This run uses the IHP SG13G2 PDK with a modified .lib file. The gates' delay, capacitance and power values were changed, so the results differ from those of the original IHP SG13G2. The other PDK files (.lef, .gds, wire RC) are unchanged.

`config.mk`:
```
export PLATFORM = ihp-sg13g2
export DESIGN_NAME = ps2_code_fifo
export DESIGN_NICKNAME = d
export VERILOG_FILES = /design/src/rtl/ps2_code_fifo.sv
export SDC_FILE = /design/constraint.sdc
export NUM_CORES = 1
export LEC_CHECK = 0
export BUFFER_PORTS_ARGS = -buffer_cell sg13g2_buf_2
export CAP_MARGIN = 0
export CORE_AREA = 18 18 214 217
export CTS_BUF_LIST = sg13g2_buf_4 sg13g2_buf_8 sg13g2_buf_16
export CTS_CLUSTER_DIAMETER = 150
export DETAILED_ROUTE_END_ITERATION = 7
export DIE_AREA = 0 0 232 235
export GPL_TIMING_DRIVEN = 0
export LIB_FILES = /design/modified/sg13g2_stdcell_typ_1p20V_25C.lib
export SKIP_LAST_GASP = 1
export SLEW_MARGIN = 20
export SYNTH_ARGS = -nofsm -noshare
export SYNTH_HDL_FRONTEND = slang
export SYNTH_SLANG_ARGS = --single-unit
```
`constraint.sdc`:
```
create_clock -name Clock_50 -period 2.9 [get_ports Clock_50]
set_clock_uncertainty 0.1 [all_clocks]
set_input_delay 0.58 -clock Clock_50 [delete_from_list [all_inputs] [get_ports Clock_50]]
set_output_delay 0.58 -clock Clock_50 [all_outputs]
set_load 0.05 [all_outputs]
```
`src/rtl/ps2_code_fifo.sv`:
```
// PS/2 make-code buffer: rising-edge detect on PS2_code_ready, optional typematic-repeat
// suppression, and a first-word-fall-through FIFO read through a valid/ready handshake.
//
// Held-key tracker states:
//   state | meaning
//   IDLE  | no key held; any make code is a push candidate
//   HELD  | last accepted make (last_make_q) still held; an identical make is a repeat
module ps2_code_fifo #(
  parameter int DEPTH       = 16,
  parameter int ADDR_W      = 4,
  parameter int DROP_REPEAT = 1
) (
  input  logic              Clock_50,
  input  logic              Reset,
  input  logic [7:0]        PS2_code,
  input  logic              PS2_code_ready,
  input  logic              PS2_make_code,
  input  logic              flush,
  output logic              code_valid,
  output logic [7:0]        code_data,
  input  logic              code_ready,
  output logic [ADDR_W:0]   fill_level,
  output logic              full,
  output logic              overflow,
  output logic [7:0]        overflow_count
);

  typedef enum logic {IDLE, HELD} held_state_e;

  localparam logic [ADDR_W:0] DEPTH_F = (ADDR_W + 1)'(DEPTH);

  held_state_e       state_q, state_d;
  logic              ready_buf_q, ready_buf_d;
  logic [7:0]        last_make_q, last_make_d;
  logic [ADDR_W-1:0] wr_q, wr_d, rd_q, rd_d;
  logic [ADDR_W:0]   fill_q, fill_d, fill_after_pop;
  logic [7:0]        data_q, data_d;
  logic              ovf_q, ovf_d;
  logic [7:0]        ovf_cnt_q, ovf_cnt_d;
  logic [7:0]        mem_q [DEPTH];

  logic ev, is_repeat, cand, pop, push, drop, full_w;

  always_comb begin
    ev        = PS2_code_ready & ~ready_buf_q;
    is_repeat = (DROP_REPEAT != 0) && (state_q == HELD) && (PS2_code == last_make_q);
    cand      = ev & PS2_make_code & ~is_repeat;
    full_w    = (fill_q == DEPTH_F);
    pop       = (fill_q != '0) & code_ready & ~flush;
    // a full FIFO still accepts a push when the head leaves in the same cycle
    push      = cand & ~flush & (~full_w | pop);
    drop      = cand & ~flush & full_w & ~pop;

    ready_buf_d = PS2_code_ready;
    state_d     = state_q;
    last_make_d = last_make_q;
    if (flush) begin
      state_d = IDLE;
    end else if (ev & ~PS2_make_code) begin
      state_d = IDLE;
    end else if (cand) begin
      state_d     = HELD;
      last_make_d = PS2_code;
    end

    wr_d           = wr_q + ADDR_W'(push);
    rd_d           = rd_q + ADDR_W'(pop);
    fill_d         = fill_q + (ADDR_W + 1)'(push) - (ADDR_W + 1)'(pop);
    fill_after_pop = fill_q - (ADDR_W + 1)'(pop);
    if (flush) begin
      wr_d   = '0;
      rd_d   = '0;
      fill_d = '0;
    end

    // next head: empty reads as 0; a push into a drained FIFO bypasses the RAM
    if (fill_d == '0)
      data_d = 8'h00;
    else if (fill_after_pop == '0)
      data_d = PS2_code;
    else
      data_d = mem_q[rd_d];

    ovf_d     = ovf_q | drop;
    ovf_cnt_d = (drop && ovf_cnt_q != 8'hFF) ? ovf_cnt_q + 8'd1 : ovf_cnt_q;
  end

  always_ff @(posedge Clock_50 or posedge Reset) begin
    if (Reset) begin
      state_q     <= IDLE;
      ready_buf_q <= 1'b0;
      last_make_q <= 8'h00;
      wr_q        <= '0;
      rd_q        <= '0;
      fill_q      <= '0;
      data_q      <= 8'h00;
      ovf_q       <= 1'b0;
      ovf_cnt_q   <= 8'h00;
    end else begin
      state_q     <= state_d;
      ready_buf_q <= ready_buf_d;
      last_make_q <= last_make_d;
      wr_q        <= wr_d;
      rd_q        <= rd_d;
      fill_q      <= fill_d;
      data_q      <= data_d;
      ovf_q       <= ovf_d;
      ovf_cnt_q   <= ovf_cnt_d;
    end
  end

  always_ff @(posedge Clock_50) begin
    if (push) mem_q[wr_q] <= PS2_code;
  end

  assign code_valid     = (fill_q != '0);
  assign code_data      = data_q;
  assign fill_level     = fill_q;
  assign full           = full_w;
  assign overflow       = ovf_q;
  assign overflow_count = ovf_cnt_q;

endmodule

```
`ihp-sg13g2_excerpts/config.mk`:
```
# Some lines of ihp-sg13g2/config.mk
# The design's config.mk overrides what is set with ?=.
export DONT_USE_CELLS += \
sg13g2_lgcp_1 \
sg13g2_sighold \
sg13g2_slgcp_1 \
sg13g2_dfrbp_2
export IO_PLACER_V ?= Metal2
export IO_PLACER_H ?= Metal3
export CORE_MARGIN ?= 17.5
export PLACE_DENSITY ?= 0.65
export MIN_ROUTING_LAYER    ?= Metal2
export MAX_ROUTING_LAYER    ?= Metal5
```
`ihp-sg13g2_excerpts/tech.lef`:
```
# Some lines of ihp-sg13g2/lef/sg13g2_tech.lef
LAYER Metal2
  TYPE ROUTING ;
  DIRECTION VERTICAL ;
  PITCH 0.48 ;
  WIDTH 0.20 ;
END Metal2
LAYER Metal3
  TYPE ROUTING ;
  DIRECTION HORIZONTAL ;
  PITCH 0.42 ;
  WIDTH 0.20 ;
END Metal3
LAYER Metal4
  TYPE ROUTING ;
  DIRECTION VERTICAL ;
  PITCH 0.48 ;
  WIDTH 0.20 ;
END Metal4
LAYER Metal5
  TYPE ROUTING ;
  DIRECTION HORIZONTAL ;
  PITCH 0.42 ;
  WIDTH 0.20 ;
END Metal5
# Some lines of ihp-sg13g2/lef/sg13g2_stdcell.lef
SITE CoreSite
  CLASS CORE ;
  SIZE 0.48 BY 3.78 ;
END CoreSite
```
`ihp-sg13g2_excerpts/setRC.tcl`:
```
# Some lines of ihp-sg13g2/setRC.tcl
# kohm/um and pF/um, for estimates until the routed wires are extracted.
set_layer_rc -layer Metal2 -resistance 2.53519E-03 -capacitance 1.69121E-04
set_layer_rc -layer Metal3 -resistance 1.54329E-03 -capacitance 1.82832E-04
set_layer_rc -layer Metal4 -resistance 6.31424E-04 -capacitance 1.66454E-04
set_layer_rc -layer Metal5 -resistance 6.84051E-04 -capacitance 8.57431E-05
set_wire_rc -signal -resistance 2.07259E-03 -capacitance 1.73072E-04
set_wire_rc -clock -resistance 2.48603E-03 -capacitance 1.44812E-04
```
`ihp-sg13g2_excerpts/modified/cells.lib`:
```
/* modified .lib (not the original values) */
/* Excerpt of the modified library that the flow read. Cells: for some kinds of gate, the type with
   the most instances after synthesis of run 1. It also covers part of the worst setup path after
   layout of run 1. Delay tables are given for some arcs of that path, cut to the rows and columns
   near its slews and loads. Further tables are examples, with their first few index points only.
   Everything else is left out. */
/* /design/modified/sg13g2_stdcell_typ_1p20V_25C.lib (modified) */
library (sg13g2_stdcell_typ_1p20V_25C) {
  delay_model : table_lookup;
  capacitive_load_unit (1,pf);
  leakage_power_unit : "1pW";
  time_unit : "1ns";
  voltage_unit : "1V";
  input_threshold_pct_fall : 50;
  input_threshold_pct_rise : 50;
  nom_voltage : 1.2;
  output_threshold_pct_fall : 50;
  output_threshold_pct_rise : 50;
  slew_lower_threshold_pct_fall : 20;
  slew_lower_threshold_pct_rise : 20;
  slew_upper_threshold_pct_fall : 80;
  slew_upper_threshold_pct_rise : 80;
  power_lut_template (POWER_7x7ds1) {
    variable_1 : input_transition_time;
    variable_2 : total_output_net_capacitance;
  }
  lu_table_template (TIMING_DELAY_7x7ds1) {
    variable_1 : input_net_transition;
    variable_2 : total_output_net_capacitance;
  }
  power_lut_template (passive_POWER_7x1ds1) {
    variable_1 : input_transition_time;
  }
  cell (sg13g2_a21oi_1) {
    area : 9.072;
    cell_leakage_power : 291.916;
    pin (Y) {
      direction : "output";
      function : "!((A1*A2)+B1)";
      timing () {
        related_pin : "A1";
        timing_sense : negative_unate;
        timing_type : combinational;
        cell_rise (TIMING_DELAY_7x7ds1) {
          index_1 ("0.0966, 0.174, 0.3294");
          index_2 ("0.001, 0.0234");
          values ( \
            "0.048674, 0.141479", \
            "0.0581135, 0.159763", \
            "0.0698415, 0.192008" \
          );
        }
      }
    }
    pin (A1) {
      direction : "input";
      capacitance : 0.00253169;
      rise_capacitance : 0.00250817;
      fall_capacitance : 0.00255521;
    }
    pin (A2) {
      direction : "input";
      capacitance : 0.00256157;
      rise_capacitance : 0.00260049;
      fall_capacitance : 0.00252265;
    }
    pin (B1) {
      direction : "input";
      capacitance : 0.00241776;
      rise_capacitance : 0.00247699;
      fall_capacitance : 0.00235854;
    }
  }
  cell (sg13g2_and2_1) {
    area : 9.072;
    cell_leakage_power : 189.902;
    pin (X) {
      direction : "output";
      function : "(A*B)";
      timing () {
        related_pin : "A";
        timing_sense : positive_unate;
        timing_type : combinational;
        cell_rise (TIMING_DELAY_7x7ds1) {
          index_1 ("0.0186, 0.0966, 0.174");
          index_2 ("0.001, 0.0234");
          values ( \
            "0.0510491, 0.104013", \
            "0.0758351, 0.129549", \
            "0.0921005, 0.14645" \
          );
        }
      }
    }
    pin (A) {
      direction : "input";
      capacitance : 0.00266969;
      rise_capacitance : 0.00267159;
      fall_capacitance : 0.00266778;
    }
    pin (B) {
      direction : "input";
      capacitance : 0.00266293;
      rise_capacitance : 0.00271897;
      fall_capacitance : 0.00260688;
    }
  }
  cell (sg13g2_buf_1) {
    area : 7.2576;
    cell_leakage_power : 177.61;
    pin (X) {
      direction : "output";
      function : "A";
    }
    pin (A) {
      direction : "input";
      capacitance : 0.00248973;
      rise_capacitance : 0.002522;
      fall_capacitance : 0.00245746;
    }
  }
  cell (sg13g2_buf_8) {
    area : 23.5872;
    pin (X) {
      direction : "output";
      function : "A";
      timing () {
        related_pin : "A";
        timing_sense : positive_unate;
        timing_type : combinational;
        cell_fall (TIMING_DELAY_7x7ds1) {
          index_1 ("0.0186, 0.0966, 0.174");
          index_2 ("0.001, 0.1872");
          values ( \
            "0.0422373, 0.0861513", \
            "0.0671327, 0.111857", \
            "0.0837078, 0.129882" \
          );
        }
      }
    }
    pin (A) {
      direction : "input";
      capacitance : 0.00942236;
      rise_capacitance : 0.00957974;
      fall_capacitance : 0.00926499;
    }
  }
  cell (sg13g2_dfrbpq_1) {
    area : 48.9888;
    cell_leakage_power : 781.089;
    pin (Q) {
      direction : "output";
      function : "IQ";
      timing () {
        related_pin : "CLK";
        timing_sense : non_unate;
        timing_type : rising_edge;
        cell_fall (TIMING_DELAY_7x7ds1) {
          index_1 ("0.0186, 0.0966");
          index_2 ("0.001, 0.0234");
          values ( \
            "0.117257, 0.15893", \
            "0.145839, 0.187608" \
          );
        }
      }
    }
    pin (CLK) {
      direction : "input";
      capacitance : 0.00288047;
      rise_capacitance : 0.00308812;
      fall_capacitance : 0.0026382;
      internal_power () {
        rise_power (passive_POWER_7x1ds1) {
          index_1 ("0.0186, 0.0966");
          values ( \
            "0.0121515, 0.0117266" \
          );
        }
      }
    }
    pin (D) {
      direction : "input";
      capacitance : 0.0014764;
      rise_capacitance : 0.00146591;
      fall_capacitance : 0.00148691;
    }
    pin (RESET_B) {
      direction : "input";
      capacitance : 0.00529013;
      rise_capacitance : 0.00530045;
      fall_capacitance : 0.00528152;
    }
    ff (IQ,IQN) {
      clear : "RESET_B'";
      clocked_on : "CLK";
      next_state : "D";
    }
  }
  cell (sg13g2_inv_1) {
    area : 5.4432;
    cell_leakage_power : 127.896;
    pin (Y) {
      direction : "output";
      function : "!(A)";
    }
    pin (A) {
      direction : "input";
      capacitance : 0.00341227;
      rise_capacitance : 0.00347385;
      fall_capacitance : 0.00335069;
    }
  }
  cell (sg13g2_inv_2) {
    area : 7.2576;
    pin (Y) {
      direction : "output";
      function : "!(A)";
      timing () {
        related_pin : "A";
        timing_sense : negative_unate;
        timing_type : combinational;
        cell_rise (TIMING_DELAY_7x7ds1) {
          index_1 ("0.174, 0.3294, 0.6408");
          index_2 ("0.001, 0.0468");
          values ( \
            "0.0252092, 0.0976641", \
            "0.0307893, 0.129373", \
            "0.0370656, 0.175105" \
          );
        }
      }
    }
    pin (A) {
      direction : "input";
      capacitance : 0.00675311;
      rise_capacitance : 0.00687392;
      fall_capacitance : 0.00663229;
    }
  }
  cell (sg13g2_mux2_1) {
    area : 18.144;
    cell_leakage_power : 470.507;
    pin (X) {
      direction : "output";
      function : "(!S*A0)+(S*A1)";
      timing () {
        related_pin : "A0";
        timing_sense : positive_unate;
        timing_type : combinational;
        cell_rise (TIMING_DELAY_7x7ds1) {
          index_1 ("0.0186, 0.0966, 0.174");
          index_2 ("0.001, 0.0234");
          values ( \
            "0.0629876, 0.119291", \
            "0.0913016, 0.14787", \
            "0.110569, 0.16785" \
          );
        }
      }
      internal_power () {
        related_pin : "S";
        rise_power (POWER_7x7ds1) {
          index_1 ("0.0186, 0.0966");
          index_2 ("0.001, 0.0234, 0.039");
          values ( \
            "0.00953061, 0.00993024, 0.00995911", \
            "0.0094347, 0.00981407, 0.00987539" \
          );
        }
      }
    }
    pin (A0) {
      direction : "input";
      capacitance : 0.00308641;
      rise_capacitance : 0.00313354;
      fall_capacitance : 0.00303927;
    }
    pin (A1) {
      direction : "input";
      capacitance : 0.00320192;
      rise_capacitance : 0.00324886;
      fall_capacitance : 0.00315498;
    }
    pin (S) {
      direction : "input";
      capacitance : 0.00560584;
      rise_capacitance : 0.00565721;
      fall_capacitance : 0.00555447;
    }
  }
  cell (sg13g2_nand2_1) {
    area : 7.2576;
    cell_leakage_power : 136.493;
    pin (Y) {
      direction : "output";
      function : "!(A*B)";
      internal_power () {
        related_pin : "B";
        rise_power (POWER_7x7ds1) {
          index_1 ("0.0186, 0.0966");
          index_2 ("0.001, 0.0234");
          values ( \
            "0.00178388, 0.0019188", \
            "0.00164437, 0.00179431" \
          );
        }
      }
    }
    pin (A) {
      direction : "input";
      capacitance : 0.00308795;
      rise_capacitance : 0.00313257;
      fall_capacitance : 0.00304332;
    }
    pin (B) {
      direction : "input";
      capacitance : 0.00318659;
      rise_capacitance : 0.00331275;
      fall_capacitance : 0.00306041;
    }
  }
  cell (sg13g2_nand2_2) {
    area : 10.8864;
    pin (Y) {
      direction : "output";
      function : "!(A*B)";
      timing () {
        related_pin : "B";
        timing_sense : negative_unate;
        timing_type : combinational;
        cell_fall (TIMING_DELAY_7x7ds1) {
          index_1 ("0.3294, 0.6408");
          index_2 ("0.001, 0.0468");
          values ( \
            "0.0813171, 0.235756", \
            "0.101509, 0.311066" \
          );
        }
      }
    }
    pin (A) {
      direction : "input";
      capacitance : 0.00598303;
      rise_capacitance : 0.00608212;
      fall_capacitance : 0.00588396;
    }
    pin (B) {
      direction : "input";
      capacitance : 0.00611305;
      rise_capacitance : 0.00636897;
      fall_capacitance : 0.00585713;
    }
  }
  cell (sg13g2_nor2_1) {
    area : 7.2576;
    cell_leakage_power : 133.507;
    pin (Y) {
      direction : "output";
      function : "!(A+B)";
    }
    pin (A) {
      direction : "input";
      capacitance : 0.0031319;
      rise_capacitance : 0.00310255;
      fall_capacitance : 0.00316126;
    }
    pin (B) {
      direction : "input";
      capacitance : 0.00300663;
      rise_capacitance : 0.00308255;
      fall_capacitance : 0.0029307;
    }
  }
  cell (sg13g2_nor4_2) {
    area : 21.7728;
    pin (Y) {
      direction : "output";
      function : "!(A+B+C+D)";
      timing () {
        related_pin : "C";
        timing_sense : negative_unate;
        timing_type : combinational;
        cell_rise (TIMING_DELAY_7x7ds1) {
          index_1 ("0.0186, 0.0966");
          index_2 ("0.001, 0.0468");
          values ( \
            "0.0722768, 0.28954", \
            "0.0909804, 0.310177" \
          );
        }
      }
    }
    pin (A) {
      direction : "input";
      capacitance : 0.00593165;
      rise_capacitance : 0.00586312;
      fall_capacitance : 0.00600016;
    }
    pin (B) {
      direction : "input";
      capacitance : 0.00588867;
      rise_capacitance : 0.0058708;
      fall_capacitance : 0.00590654;
    }
    pin (C) {
      direction : "input";
      capacitance : 0.00584222;
      rise_capacitance : 0.00587115;
      fall_capacitance : 0.00581329;
    }
    pin (D) {
      direction : "input";
      capacitance : 0.00569999;
      rise_capacitance : 0.00589024;
      fall_capacitance : 0.00550974;
    }
  }
  cell (sg13g2_o21ai_1) {
    area : 9.072;
    cell_leakage_power : 164.632;
    pin (Y) {
      direction : "output";
      function : "!((A1+A2)*B1)";
      timing () {
        related_pin : "A1";
        timing_sense : negative_unate;
        timing_type : combinational;
        cell_rise (TIMING_DELAY_7x7ds1) {
          index_1 ("0.0186, 0.0966");
          index_2 ("0.001, 0.0234, 0.039");
          values ( \
            "0.0394365, 0.13194, 0.195281", \
            "0.0562555, 0.151059, 0.214566" \
          );
        }
      }
    }
    pin (A1) {
      direction : "input";
      capacitance : 0.00286582;
      rise_capacitance : 0.00294455;
      fall_capacitance : 0.00278708;
    }
    pin (A2) {
      direction : "input";
      capacitance : 0.00283951;
      rise_capacitance : 0.00299841;
      fall_capacitance : 0.00268061;
    }
    pin (B1) {
      direction : "input";
      capacitance : 0.00272819;
      rise_capacitance : 0.00280468;
      fall_capacitance : 0.00265169;
    }
  }
  cell (sg13g2_or2_1) {
    area : 9.072;
    cell_leakage_power : 195.321;
    pin (X) {
      direction : "output";
      function : "(A+B)";
      timing () {
        related_pin : "A";
        timing_sense : positive_unate;
        timing_type : combinational;
        cell_rise (TIMING_DELAY_7x7ds1) {
          index_1 ("0.0186, 0.0966");
          index_2 ("0.001, 0.0234");
          values ( \
            "0.035511, 0.0770748", \
            "0.0589242, 0.100818" \
          );
        }
      }
    }
    pin (A) {
      direction : "input";
      capacitance : 0.00222187;
      rise_capacitance : 0.00221337;
      fall_capacitance : 0.00223037;
    }
    pin (B) {
      direction : "input";
      capacitance : 0.00206741;
      rise_capacitance : 0.00211406;
      fall_capacitance : 0.00202074;
    }
  }
  cell (sg13g2_tiehi) {
    area : 7.2576;
    cell_leakage_power : 106.261;
    pin (L_HI) {
      direction : "output";
      function : "1";
    }
  }
  cell (sg13g2_xnor2_1) {
    area : 14.5152;
    cell_leakage_power : 412.906;
    pin (Y) {
      direction : "output";
      function : "!(A^B)";
      timing () {
        related_pin : "B";
        timing_sense : non_unate;
        timing_type : combinational;
        cell_rise (TIMING_DELAY_7x7ds1) {
          index_1 ("0.0186, 0.0966");
          index_2 ("0.039, 0.0648");
          values ( \
            "0.2324, 0.360217", \
            "0.263621, 0.391539" \
          );
        }
      }
    }
    pin (A) {
      direction : "input";
      capacitance : 0.00652128;
      rise_capacitance : 0.00655978;
      fall_capacitance : 0.00648278;
    }
    pin (B) {
      direction : "input";
      capacitance : 0.00590244;
      rise_capacitance : 0.00592715;
      fall_capacitance : 0.00587773;
    }
  }
}
```
The following results are with the modified .lib, not the original.
======== The excerpt's cells in the synthesized netlist of run 1 ========
cells by type
  cell              number  area of all instances (um^2)
  dfrbpq_1          168     8230.1
  mux2_1            155     2812.3
  nand2_1           39      283.0
  nor2_1            25      181.4
  buf_1             20      145.2
  xnor2_1           17      246.8
  inv_1             16      87.1
  a21oi_1           14      127.0
  o21ai_1           10      90.7
  buf_8             8       188.7
  and2_1            8       72.6
  nor4_2            6       130.6
  or2_1             4       36.3
  inv_2             2       14.5
  nand2_2           1       10.9
  tiehi             1       7.3
  other types (21)  173     2409.3
  total             667     15073.8

======== Slew, load and delay along the final worst setup path of run 1 ========
Loads are pin plus wire capacitance. Wire resistance can move a delay away from a plain table lookup.
start of the path
  path type ............................... register to register
  clock arrival at the launching flip-flop .. 0.2518 ns
arcs
  cell      arc     edges       input wire delay (ns)  input transition (ns)  fanout  output load (pF)  cell delay (ns)
  dfrbpq_1  CLK->Q  rise->fall  0.0000                 0.0171                 2       0.0084            0.1305
  buf_4     A->X    fall->fall  0.0000                 0.0264                 2       0.0067            0.0470
  buf_1     A->X    fall->fall  0.0001                 0.0139                 8       0.0351            0.0881
  nor4_2    C->Y    fall->rise  0.0003                 0.0762                 5       0.0287            0.2183
  a21oi_2   A2->Y   rise->fall  0.0005                 0.2295                 5       0.0240            0.1080
  xnor2_1   B->Y    fall->rise  0.0002                 0.0724                 8       0.0605            0.3594
  nand2_2   B->Y    rise->fall  0.0006                 0.4413                 1       0.0100            0.1229
  buf_8     A->X    fall->fall  0.0001                 0.0816                 7       0.1113            0.0870
  buf_16    A->X    fall->fall  0.0025                 0.0396                 3       0.0311            0.0524
  buf_1     A->X    fall->fall  0.0004                 0.0150                 8       0.0967            0.1799
  inv_2     A->Y    fall->rise  0.0006                 0.2017                 3       0.0232            0.0630
  buf_1     A->X    rise->rise  0.0004                 0.0529                 8       0.0501            0.1365
  nand2_1   B->Y    rise->fall  0.0018                 0.1400                 1       0.0038            0.0764
  nand3_1   B->Y    fall->rise  0.0000                 0.0437                 1       0.0129            0.0695
  nand4_1   C->Y    rise->fall  0.0002                 0.0947                 1       0.0031            0.1128
  a21oi_1   A1->Y   fall->rise  0.0000                 0.1082                 1       0.0118            0.0953
at the end point
  arrival time ............................ 2.2069 ns
  required time ........................... 2.9421 ns
  setup slack ............................. 0.7352 ns

The following results are with the modified .lib, not the original.
==> metrics.yaml, run 1 <==
fin_nets: 931
rsz0062_at_grt: "no"
worstHoldPathType: "reg2reg"
cp-startpoint: "fill_level[1]$_DFF_PP0_"
vias: 5636
root_buffer: "buf_8"
tap_cells: 0
reg2regPathDepth: 15
syn_inst: 667
cts_made_buffers: 49
clock-sinks: 168
dieArea_sq_um: 54520
port_buffers: 28
grt_max_degree: 17
internal_power_mw: 6.106
timing_worst_setup_path_type: "reg2reg"
clock_power_share_pct: 36.7
detailed_place_hpwl_microns: 21860
fin_util_pct: 47.18
cts_setup_buffers: 0
vias_per_cell: 6.106
place.gp.congestion: 0.4910
grt_pass1_vias: 5997
holdBufCountCts: 0
dieWidth_microns: 232
yosys.cell_types.count: 37
r2r-start: "fill_level[1]$_DFF_PP0_"
start_kind: "flip-flop"
p_sw_mw: 1.510
hp-start: "overflow$_DFF_PP0_"
holdPathStages: 2
r2r_end: "code_data[0]$_DFF_PP0_"
regToRegSetupSlack_ns: 0.74
hold_viol_final: 0
worstPathMaxFanout: 8
postSynthAreaPerCell_sq_um: 22.60
use_metal2_pct: 18.26
dr.pass1.iters: 5
worstSetupEndpointType: "flip-flop"
n_antenna_cell: 0
yosysSeqAreaShare_pct: 54.60
tightest_slew_ns: 0.4415
overflow: 0
yosys_warnings: 1
cts_tree: "done"
cts_buffer_depth: 3
peakVddDrop_v: 0.01946
drcViolationCount: 0
htreeDepth: 5
clock.fmax_mhz: 461.9
grt.metal4_usage_pct: 0.1294
relSlewSlack_pct: 82.39
fill_cells: 2145
die_y_microns: 235
postRouteAntennaNets: 0
clk_pin_slew_ns: 0.02
switching_share_pct: 19.83
rows: 52
violations: "max-fanout violations"
p_comb_share_pct: 14.4
start_util_pct: 39.26
finalSetupViolCount: 0
crit_required_ns: 2.94
gr-max-usage-layer: "Metal2"
final_cell_mix: "dfrbpq_1 (168), mux2_1 (155), tiehi (128), buf_1 (64), buf_2 (47)"
cts_resized: 0
ys_seq_elements: 168
status: "finished with violations"
drt-total-wl_microns: 29880
critPathArrivalTime_ns: 2.21
metal3_usage_pct: 11.98
tns_ns: 0
p_per_area_nw_per_um2: 420.5
period_share_pct: 74.65
synth.area.top_cells: "dfrbpq_1 (55%), mux2_1 (19%), mux4_1 (4.5%)"
grt_antenna_before_repair: 0
drv_fanout: 1
area_growth_pct: 20.19
p_leak_nw: 2504
slew_violations: 0
drive_above_1_share_pct: 14.08
drv_cap: 0
synth_flop_cell: "dfrbpq_1"
netlist_area_sq_um: 15070
wl_per_cell_microns: 32.37
whs_endpoint: "overflow$_DFF_PP0_"
pin_count: 38
clk_latency_ns: 0.26
final_common_cell: "dfrbpq_1"
coreArea_sq_um: 38400
synth_top_area_share_pct: 54.60
p_seq_share_pct: 48.9
dr.first_iter.drc_count: 337
grt_usage_pct: 7.409
synth_top_cell_by_area: "dfrbpq_1"
fin_crit_ns: 2.165
grt_pass1_wl_microns: 44780
[sequential cells by signal, summed over array words and instances (netlist names)]
signal / cells
code_data: 8
overflow_count: 8
last_make_q: 8
state_q: 1
rd_q: 4
wr_q: 4
fill_level: 5
mem_q: 128
overflow: 1
ready_buf_q: 1
[stage by stage]
step	total power, mW	hold slack [ns]	cell area [sq um]	setup slack (ns)	instances
after CTS	7.630	0.09583	18120	0.7409	923
after detailed placement	4.833	0.09114	16570	0.5322	866
after global placement	4.781	0.09109	16250	0.8302	822
after floorplan	4.485	0.09671	16000	1.174	794
after global routing	7.825	0.1086	18120	0.5545	923
final	7.618	0.09392	18120	0.7352	923
[per-layer routing]
layer / vias up / wire length (microns)
Metal1: 2903 / -
Metal4: 2 / 877
Metal2: 2592 / 15400
Metal3: 139 / 13580
Metal5: - / 24
[critical path, stage by stage, from the launching register on]
cell	delay [ns]
dfrbpq_1	0.13
buf_4	0.05
buf_1	0.09
nor4_2	0.22
a21oi_2	0.11
xnor2_1	0.36
nand2_2	0.12
buf_8	0.09
buf_16	0.05
buf_1	0.18
inv_2	0.06
buf_1	0.14
nand2_1	0.08
nand3_1	0.07
nand4_1	0.11
a21oi_1	0.10
[cells in the mapped netlist (14+ instances only)]
master and number:
nand2_1 39, mux2_1 155, xnor2_1 17, mux4_1 18
a21oi_1 14, nor2_1 25, inv_1 16, nor2b_1 14
dfrbpq_1 168, buf_2 19, buf_1 20, nand3_1 30
nor3_1 16
[worst max-delay path by stage]
stage	endpoint	slack (ns)	cells after the start
floorplan	mem_q[13][0]$_DFFE_PP_	1.17	11
global placement	code_data[7]$_DFF_PP0_	0.83	11
detailed placement	code_data[7]$_DFF_PP0_	0.53	14
CTS	code_data[7]$_DFF_PP0_	0.74	15
global route	code_data[1]$_DFF_PP0_	0.55	15
finish	code_data[0]$_DFF_PP0_	0.74	15
[area by class of cell]
type                            count  area [sq um]  area share (%)
Clock inverter                      8         43.55          0.2404
Sequential cell                   168          8230           45.43
Tie cell                          128         929.0           5.128
Multi-Input combinational cell    420          6009           33.17
Buffer                             60         725.8           4.006
Clock buffer                       49          1504           8.302
Timing Repair Buffer               72         573.4           3.165
Inverter                           18         101.6          0.5608
[logic make-up (layout without fill, tap and decap cells)]
kind of cell	count (synthesis)	in the layout	synth area share [%]
AND/OR/NAND/NOR	179	179	11.16
multiplexers	173	173	23.21
flip-flops	168	168	54.60
buffers and inverters	78	207	5.489
AO/OA/AOI/OAI	46	46	3.381
XOR/XNOR	22	22	2.118
other	1	128	0.04815
[power groups by stage]
stage	sequential, mW	clock, mW	combinational [mW]
final	3.73	2.80	1.09
after global routing	3.73	2.92	1.17
after global placement	3.74	0	1.04
after detailed placement	3.75	0	1.09
after floorplan	3.81	0	0.679
after CTS	3.73	2.81	1.09
(Power assumes the default switching activity.)
==> run 2: changes to the inputs <==
==> constraint.sdc (replaced) <==
create_clock -name Clock_50 -period 1.75 [get_ports Clock_50]
set_clock_uncertainty 0.1 [all_clocks]
set_input_delay 0.35 -clock Clock_50 [delete_from_list [all_inputs] [get_ports Clock_50]]
set_output_delay 0.35 -clock Clock_50 [all_outputs]
set_load 0.05 [all_outputs]
The following results are with the modified .lib, not the original.
==> run 2 against run 1 <==
The flow still finishes with violations (max-fanout violations). Via count about the same. Sequential power rose by 65%. Wire length up 0.63%. First-iteration DRC count shrank 5.9%. Register-to-register slack got worse by 0.60 ns. Largest power group unchanged. Utilization rose by 0.43 points. Non-clock buffer count up 12. Power up 67%. Sequential share of layout area fell by 0.41 points. Die area is the same. Clock-buffer cell count unchanged.
==> metrics.yaml, run 2 (same netlist as run 1, synthesis figures left out) <==
drcViolationCount: 0
port_buffers: 28
dr.first_iter.drc_count: 317
dr.pass1.iters: 4
relSlewSlack_pct: 87.17
n_antenna_cell: 0
coreArea_sq_um: 38400
drive_above_1_share_pct: 15.61
crit_required_ns: 1.81
postRouteAntennaNets: 0
timing.final.ws_setup_ns: 0.1058
die_y_microns: 235
grt_max_degree: 17
period_share_pct: 93.95
violations: "max-fanout violations"
slew_violations: 0
worstPathMaxFanout: 8
cts_tree: "done"
detailed_place_hpwl_microns: 21860
area_growth_pct: 21.29
dieWidth_microns: 232
cts_made_buffers: 49
clk_pin_slew_ns: 0.02
grt_usage_pct: 7.449
drv_fanout: 1
status: "finished with violations"
pre_cts_ws_ns: -0.3932
peakVddDrop_v: 0.03414
worstSetupEndpointType: "flip-flop"
clock.fmax_mhz: 608.2
tap_cells: 0
grt_antenna_before_repair: 0
wl_per_cell_microns: 32.16
start_kind: "input port"
largest_register_ffs: 128
register_area_sq_um: 8230
top_register: "mem_q"
hold_viol_final: 0
fin_crit_ns: 1.644
start_util_pct: 39.26
dp.cells: 866
timing_worst_setup_path_type: "in2reg"
root_buffer: "buf_8"
final_cell_mix: "dfrbpq_1 (168), mux2_1 (155), tiehi (128), buf_1 (61), buf_2 (56)"
vias_per_cell: 6.033
clock-sinks: 168
p_per_area_nw_per_um2: 696.2
fill_cells: 2149
grt_pass1_wl_microns: 45020
finalSetupViolCount: 0
place.gp.congestion: 0.4910
drt-total-wl_microns: 30070
multi_input_area_sq_um: 6020
pin_count: 38
stdcell_count: 935
critPathArrivalTime_ns: 1.71
holdBufCountCts: 0
worstHoldPathType: "in2reg"
overflow: 0
htreeDepth: 5
grt_pass1_vias: 6039
tightest_slew_ns: 0.3216
drv_cap: 0
p_leak_nw: 2485
dieArea_sq_um: 54520
rsz0062_at_grt: "yes"
rows: 52
final_common_cell: "dfrbpq_1"
vias: 5641
fin_nets: 943
cts_buffer_depth: 3
hold_ws_ns: 0.07045
clk_latency_ns: 0.25
==> run 2: cell count changes in the layout (fill, tap and decap cells not counted), sizes merged <==
cell | previous run | this run
buf | 181 | 193
==> run 2: power by group <==
| part | internal, mW | total [mW] | switching (mW) |
|---|---|---|---|
| clock network | 3.29 | 4.64 | 1.35 |
| logic | 0.827 | 1.92 | 1.09 |
| registers | 6.09 | 6.17 | 0.0882 |
| total | 10.2 | 12.7 | 2.53 |
==> run 2: cell type report <==
class / instances / share of cell area (%)
sequential: 168 / 45.01
inverter: 18 / 0.5557
multi-input combinational: 420 / 32.93
timing repair buffer: 84 / 3.960
buffer: 60 / 3.999
clock buffer: 49 / 8.227
tie: 128 / 5.081
clock inverter: 8 / 0.2382
==> run 2: path summary, 6_finish.rpt <==
check,start,to,slack (ns),cells after the start
min in group asynchronous,Reset,rd_q[1]$_DFF_PP0_,0.27,3
worst min-delay path,PS2_code_ready,ready_buf_q$_DFF_PP0_,0.07,1
worst max-delay path,PS2_code[0],overflow_count[6]$_DFFE_PP0P_,0.11,13
worst min register to register,overflow$_DFF_PP0_,overflow$_DFF_PP0_,0.09,2
max in group asynchronous,Reset,code_data[4]$_DFF_PP0_,0.88,5
worst max register to register,fill_level[1]$_DFF_PP0_,code_data[0]$_DFF_PP0_,0.14,16
==> run 2: critical path, stage by stage <==
cell and delay (ns):
buf_4 0.05, buf_1 0.14, xnor2_1 0.12, nand2_1 0.10
or3_1 0.06, buf_4 0.06, nand3_1 0.07, buf_2 0.09
buf_2 0.07, buf_1 0.16, nor4_1 0.25, nor2b_1 0.12
a21oi_1 0.04
==> run 2: timing repair <==
item	CTS	global route
pin swaps	5	4
resized for setup	6	13
setup buffers	7	5
endpoints found under the setup margin	14	37
cloned	0	0
==> run 2: per-stage QoR <==
step	util (%)	TNS, ns	area [sq um]	total power, mW
detailed placement	43.15	-22.28	16570	8.008
global placement	42.32	-1.495	16250	7.922
CTS	47.36	0	18190	12.70
floorplan	-	0	16000	7.432
global route	47.61	-0.003249	18280	13.08
finish	47.61	0	18280	12.73
==> run 2: per-layer routing <==
layer / GRT usage, % / routed length [microns] / up-vias
Metal5: 0 / 8 / -
Metal4: 0.2508 / 1026 / 2
Metal2: 18.29 / 15330 / 2574
Metal1: - / - / 2929
Metal3: 12.00 / 13700 / 136
==> run 3: changes to the inputs <==
--- a/config.mk
+++ b/config.mk
@@ -5,15 +5,16 @@
 export SDC_FILE = /design/constraint.sdc
 export NUM_CORES = 1
 export LEC_CHECK = 0
+export ABC_AREA = 1
 export BUFFER_PORTS_ARGS = -buffer_cell sg13g2_buf_2
 export CAP_MARGIN = 0
-export CORE_AREA = 18 18 214 217
+export CORE_AREA = 18 18 212 215
 export CTS_BUF_LIST = sg13g2_buf_4 sg13g2_buf_8 sg13g2_buf_16
-export CTS_CLUSTER_DIAMETER = 150
 export DETAILED_ROUTE_END_ITERATION = 7
-export DIE_AREA = 0 0 232 235
+export DIE_AREA = 0 0 230 233
 export GPL_TIMING_DRIVEN = 0
 export LIB_FILES = /design/modified/sg13g2_stdcell_typ_1p20V_25C.lib
+export MAX_ROUTING_LAYER = Metal4
 export SKIP_LAST_GASP = 1
 export SLEW_MARGIN = 20
 export SYNTH_ARGS = -nofsm -noshare
The following results are with the modified .lib, not the original.
==> run 3 against run 2 <==
The run still ends with max-fanout violations unresolved. Cell count grew 32%. Wire length is 15% higher. Combinational power shrank 19%. Highest routed layer is now Metal4. Largest cell class unchanged. Sequential share of layout area is 0.25 points higher. Clock-buffer cell count did not move. Die area shrank 1.7%. Power shrank 2.9%. Register-to-register slack improved by 0.02 ns.
==> metrics.yaml, run 3 <==
status: "finished with violations"
violations: "max-fanout violations"
postPlaceCellArea_sq_um: 16570
timing_worst_setup_path_type: "in2reg"
crit_chain: "buf_8, buf_2, inv_4, buf_2, nand2_2, inv_1, o21ai_1, nor3_2, and2_2, nor2_1, buf_4, inv_2, buf_8, buf_4, buf_4, buf_2, o21ai_1, o21ai_1, o21ai_1, o21ai_1, o21ai_1, a21oi_2"
largest_register_ffs: 128
holdBufCountCts: 0
drv_cap: 0
synth_top_cell_by_area: "dfrbpq_1"
dieWidth_microns: 230
p_per_area_nw_per_um2: 679.2
drive_above_1_share_pct: 13.13
top_register: "mem_q"
grt_pass1_wl_microns: 51870
start_util_pct: 39.81
yosys.cell_types.count: 33
synth_most_common_cell: "o21ai_1"
area_growth_pct: 22.51
start_kind: "input port"
clock-sinks: 168
fin_crit_ns: 1.648
grt_max_degree: 17
port_buffers: 36
tns_ns: 0
multi_input_area_sq_um: 5574
crit_required_ns: 1.80
tightest_slew_ns: 0.2129
period_share_pct: 94.15
final_area_sq_um: 18190
cts_buffer_depth: 3
htreeDepth: 5
drv_fanout: 1
vias_per_cell: 5.972
postSynthAreaPerCell_sq_um: 15.69
cts_made_buffers: 49
worstPathMaxFanout: 8
fill_cells: 2193
crit_top_cell: "o21ai_1"
slowest_stage: "nor3_2"
vias: 7370
worstSetupEndpointType: "flip-flop"
reg2regPathDepth: 14
synth_flop_cell: "dfrbpq_1"
yosys_warnings: 1
peakVddDrop_v: 0.02064
holdPathStages: 1
ys_seq_elements: 168
grt_antenna_before_repair: 0
clk_latency_ns: 0.24
die_y_microns: 233
p_leak_nw: 2305
critPathArrivalTime_ns: 1.69
synth_common_cells: "o21ai_1 (247), nand2_1 (174), dfrbpq_1 (168)"
cts_tree: "done"
fin_util_pct: 48.77
relSlewSlack_pct: 91.51
postRouteAntennaNets: 0
synth_top_area_share_pct: 55.44
crit_buf_inv: 11
worstHoldPathType: "in2reg"
coreArea_sq_um: 37290
fin_nets: 1242
clock.fmax_mhz: 607.0
yosysSeqAreaShare_pct: 55.44
grt_pass1_vias: 7287
root_buffer: "buf_8"
crit_family: "buffers and inverters"
register_area_sq_um: 8232
crit_cells: 22
grt_usage_pct: 11.80
timing.final.ws_setup_ns: 0.1024
final_cell_mix: "o21ai_1 (247), nand2_1 (173), dfrbpq_1 (167), tiehi (128), buf_1 (98)"
pin_count: 38
dr.pass1.iters: 4
drt-total-wl_microns: 34650
finalSetupViolCount: 0
hold_viol_final: 0
tap_cells: 0
syn_inst: 946
clk_pin_slew_ns: 0.02
final_common_cell: "o21ai_1"
dr.first_iter.drc_count: 492
synth.area.top_cells: "dfrbpq_1 (55%), o21ai_1 (15%), nand2_1 (8.5%)"
place.gp.congestion: 0.5590
detailed_place_hpwl_microns: 26690
pre_cts_ws_ns: -0.4131
netlist_area_sq_um: 14850
slowest_delay_ns: 0.11
overflow: 0
drcViolationCount: 0
wl_per_cell_microns: 28.08
dieArea_sq_um: 53590
slew_violations: 0
n_antenna_cell: 0
rows: 51
==> run 3: cell types whose count changed after synthesis, moves of 18 or more <==
cell / before / now
nand2_1: 39 / 174
mux4_1: 18 / 0
mux2_1: 155 / 5
nor2_1: 25 / 73
buf_1: 20 / 43
inv_1: 16 / 55
a21oi_1: 14 / 69
o21ai_1: 10 / 247
==> run 3: kinds of logic (layout without fill, tap and decap cells) <==
group                     after synthesis  count (layout)  share of synthesized area (%)
other                                   1             128                        0.04889
xor gates and xnor gates                7               7                         0.6844
and+or+nand+nor                       311             311                          16.52
muxes                                   5               5                         0.6111
DFF                                   168             168                          55.44
buffers and inverters                 134             295                          7.064
AOI/OAI and AO/OA                     320             320                          19.63
==> run 3: worst paths after layout <==
path                                    startpoint                         end  slack [ns]
setup reg to reg           fill_level[1]$_DFF_PP0_      code_data[2]$_DFF_PP0_        0.16
min in group asynchronous                    Reset      code_data[7]$_DFF_PP0_        0.27
hold reg to reg              mem_q[3][5]$_DFFE_PP_       mem_q[3][5]$_DFFE_PP_        0.11
setup / recovery                             flush      code_data[4]$_DFF_PP0_        0.10
hold / removal                      PS2_code_ready       ready_buf_q$_DFF_PP0_        0.08
max in group asynchronous                    Reset  last_make_q[0]$_DFFE_PP0P_        0.75
==> run 3: per-layer routing <==
layer / track usage, % / wire, microns / vias to the layer above
Metal1: - / - / 3711
Metal2: 20.57 / 17410 / 3453
Metal3: 14.01 / 15630 / 206
Metal4: 0.3034 / 1610 / 0
Metal5: - / 0 / -
==> run 3: timing repair <==
item	in CTS	in global routing
setup buffers	0	2
endpoints found under the setup margin	7	8
gates cloned	0	0
pin swaps	0	4
gates resized for setup	4	17
==> run 3: layout make-up <==
class | count | share of cell area (%)
inverters | 64 | 2.135
tie cells | 128 | 5.108
multi-input cells | 643 | 30.65
clock inverters | 8 | 0.2394
plain buffers | 70 | 3.641
flip-flops and latches | 168 | 45.26
clock buffers | 49 | 8.270
repair buffers | 104 | 4.699
==> run 3: stage by stage <==
step	instances	hold WS, ns	total power, mW
after floorplan	1073	0.09554	7.116
after global placement	1109	0.1043	7.615
final	1234	0.07992	12.35
after CTS	1232	0.06080	12.31
after detailed placement	1175	0.1070	7.705
after global routing	1234	0.05371	12.68
==> run 3: where the power goes <==
| part | internal (mW) | total (mW) | switching, mW |
|---|---|---|---|
| Clock | 3.28 | 4.62 | 1.33 |
| Combinational | 0.455 | 1.56 | 1.10 |
| Sequential | 6.09 | 6.18 | 0.0889 |
| Total | 9.83 | 12.4 | 2.52 |
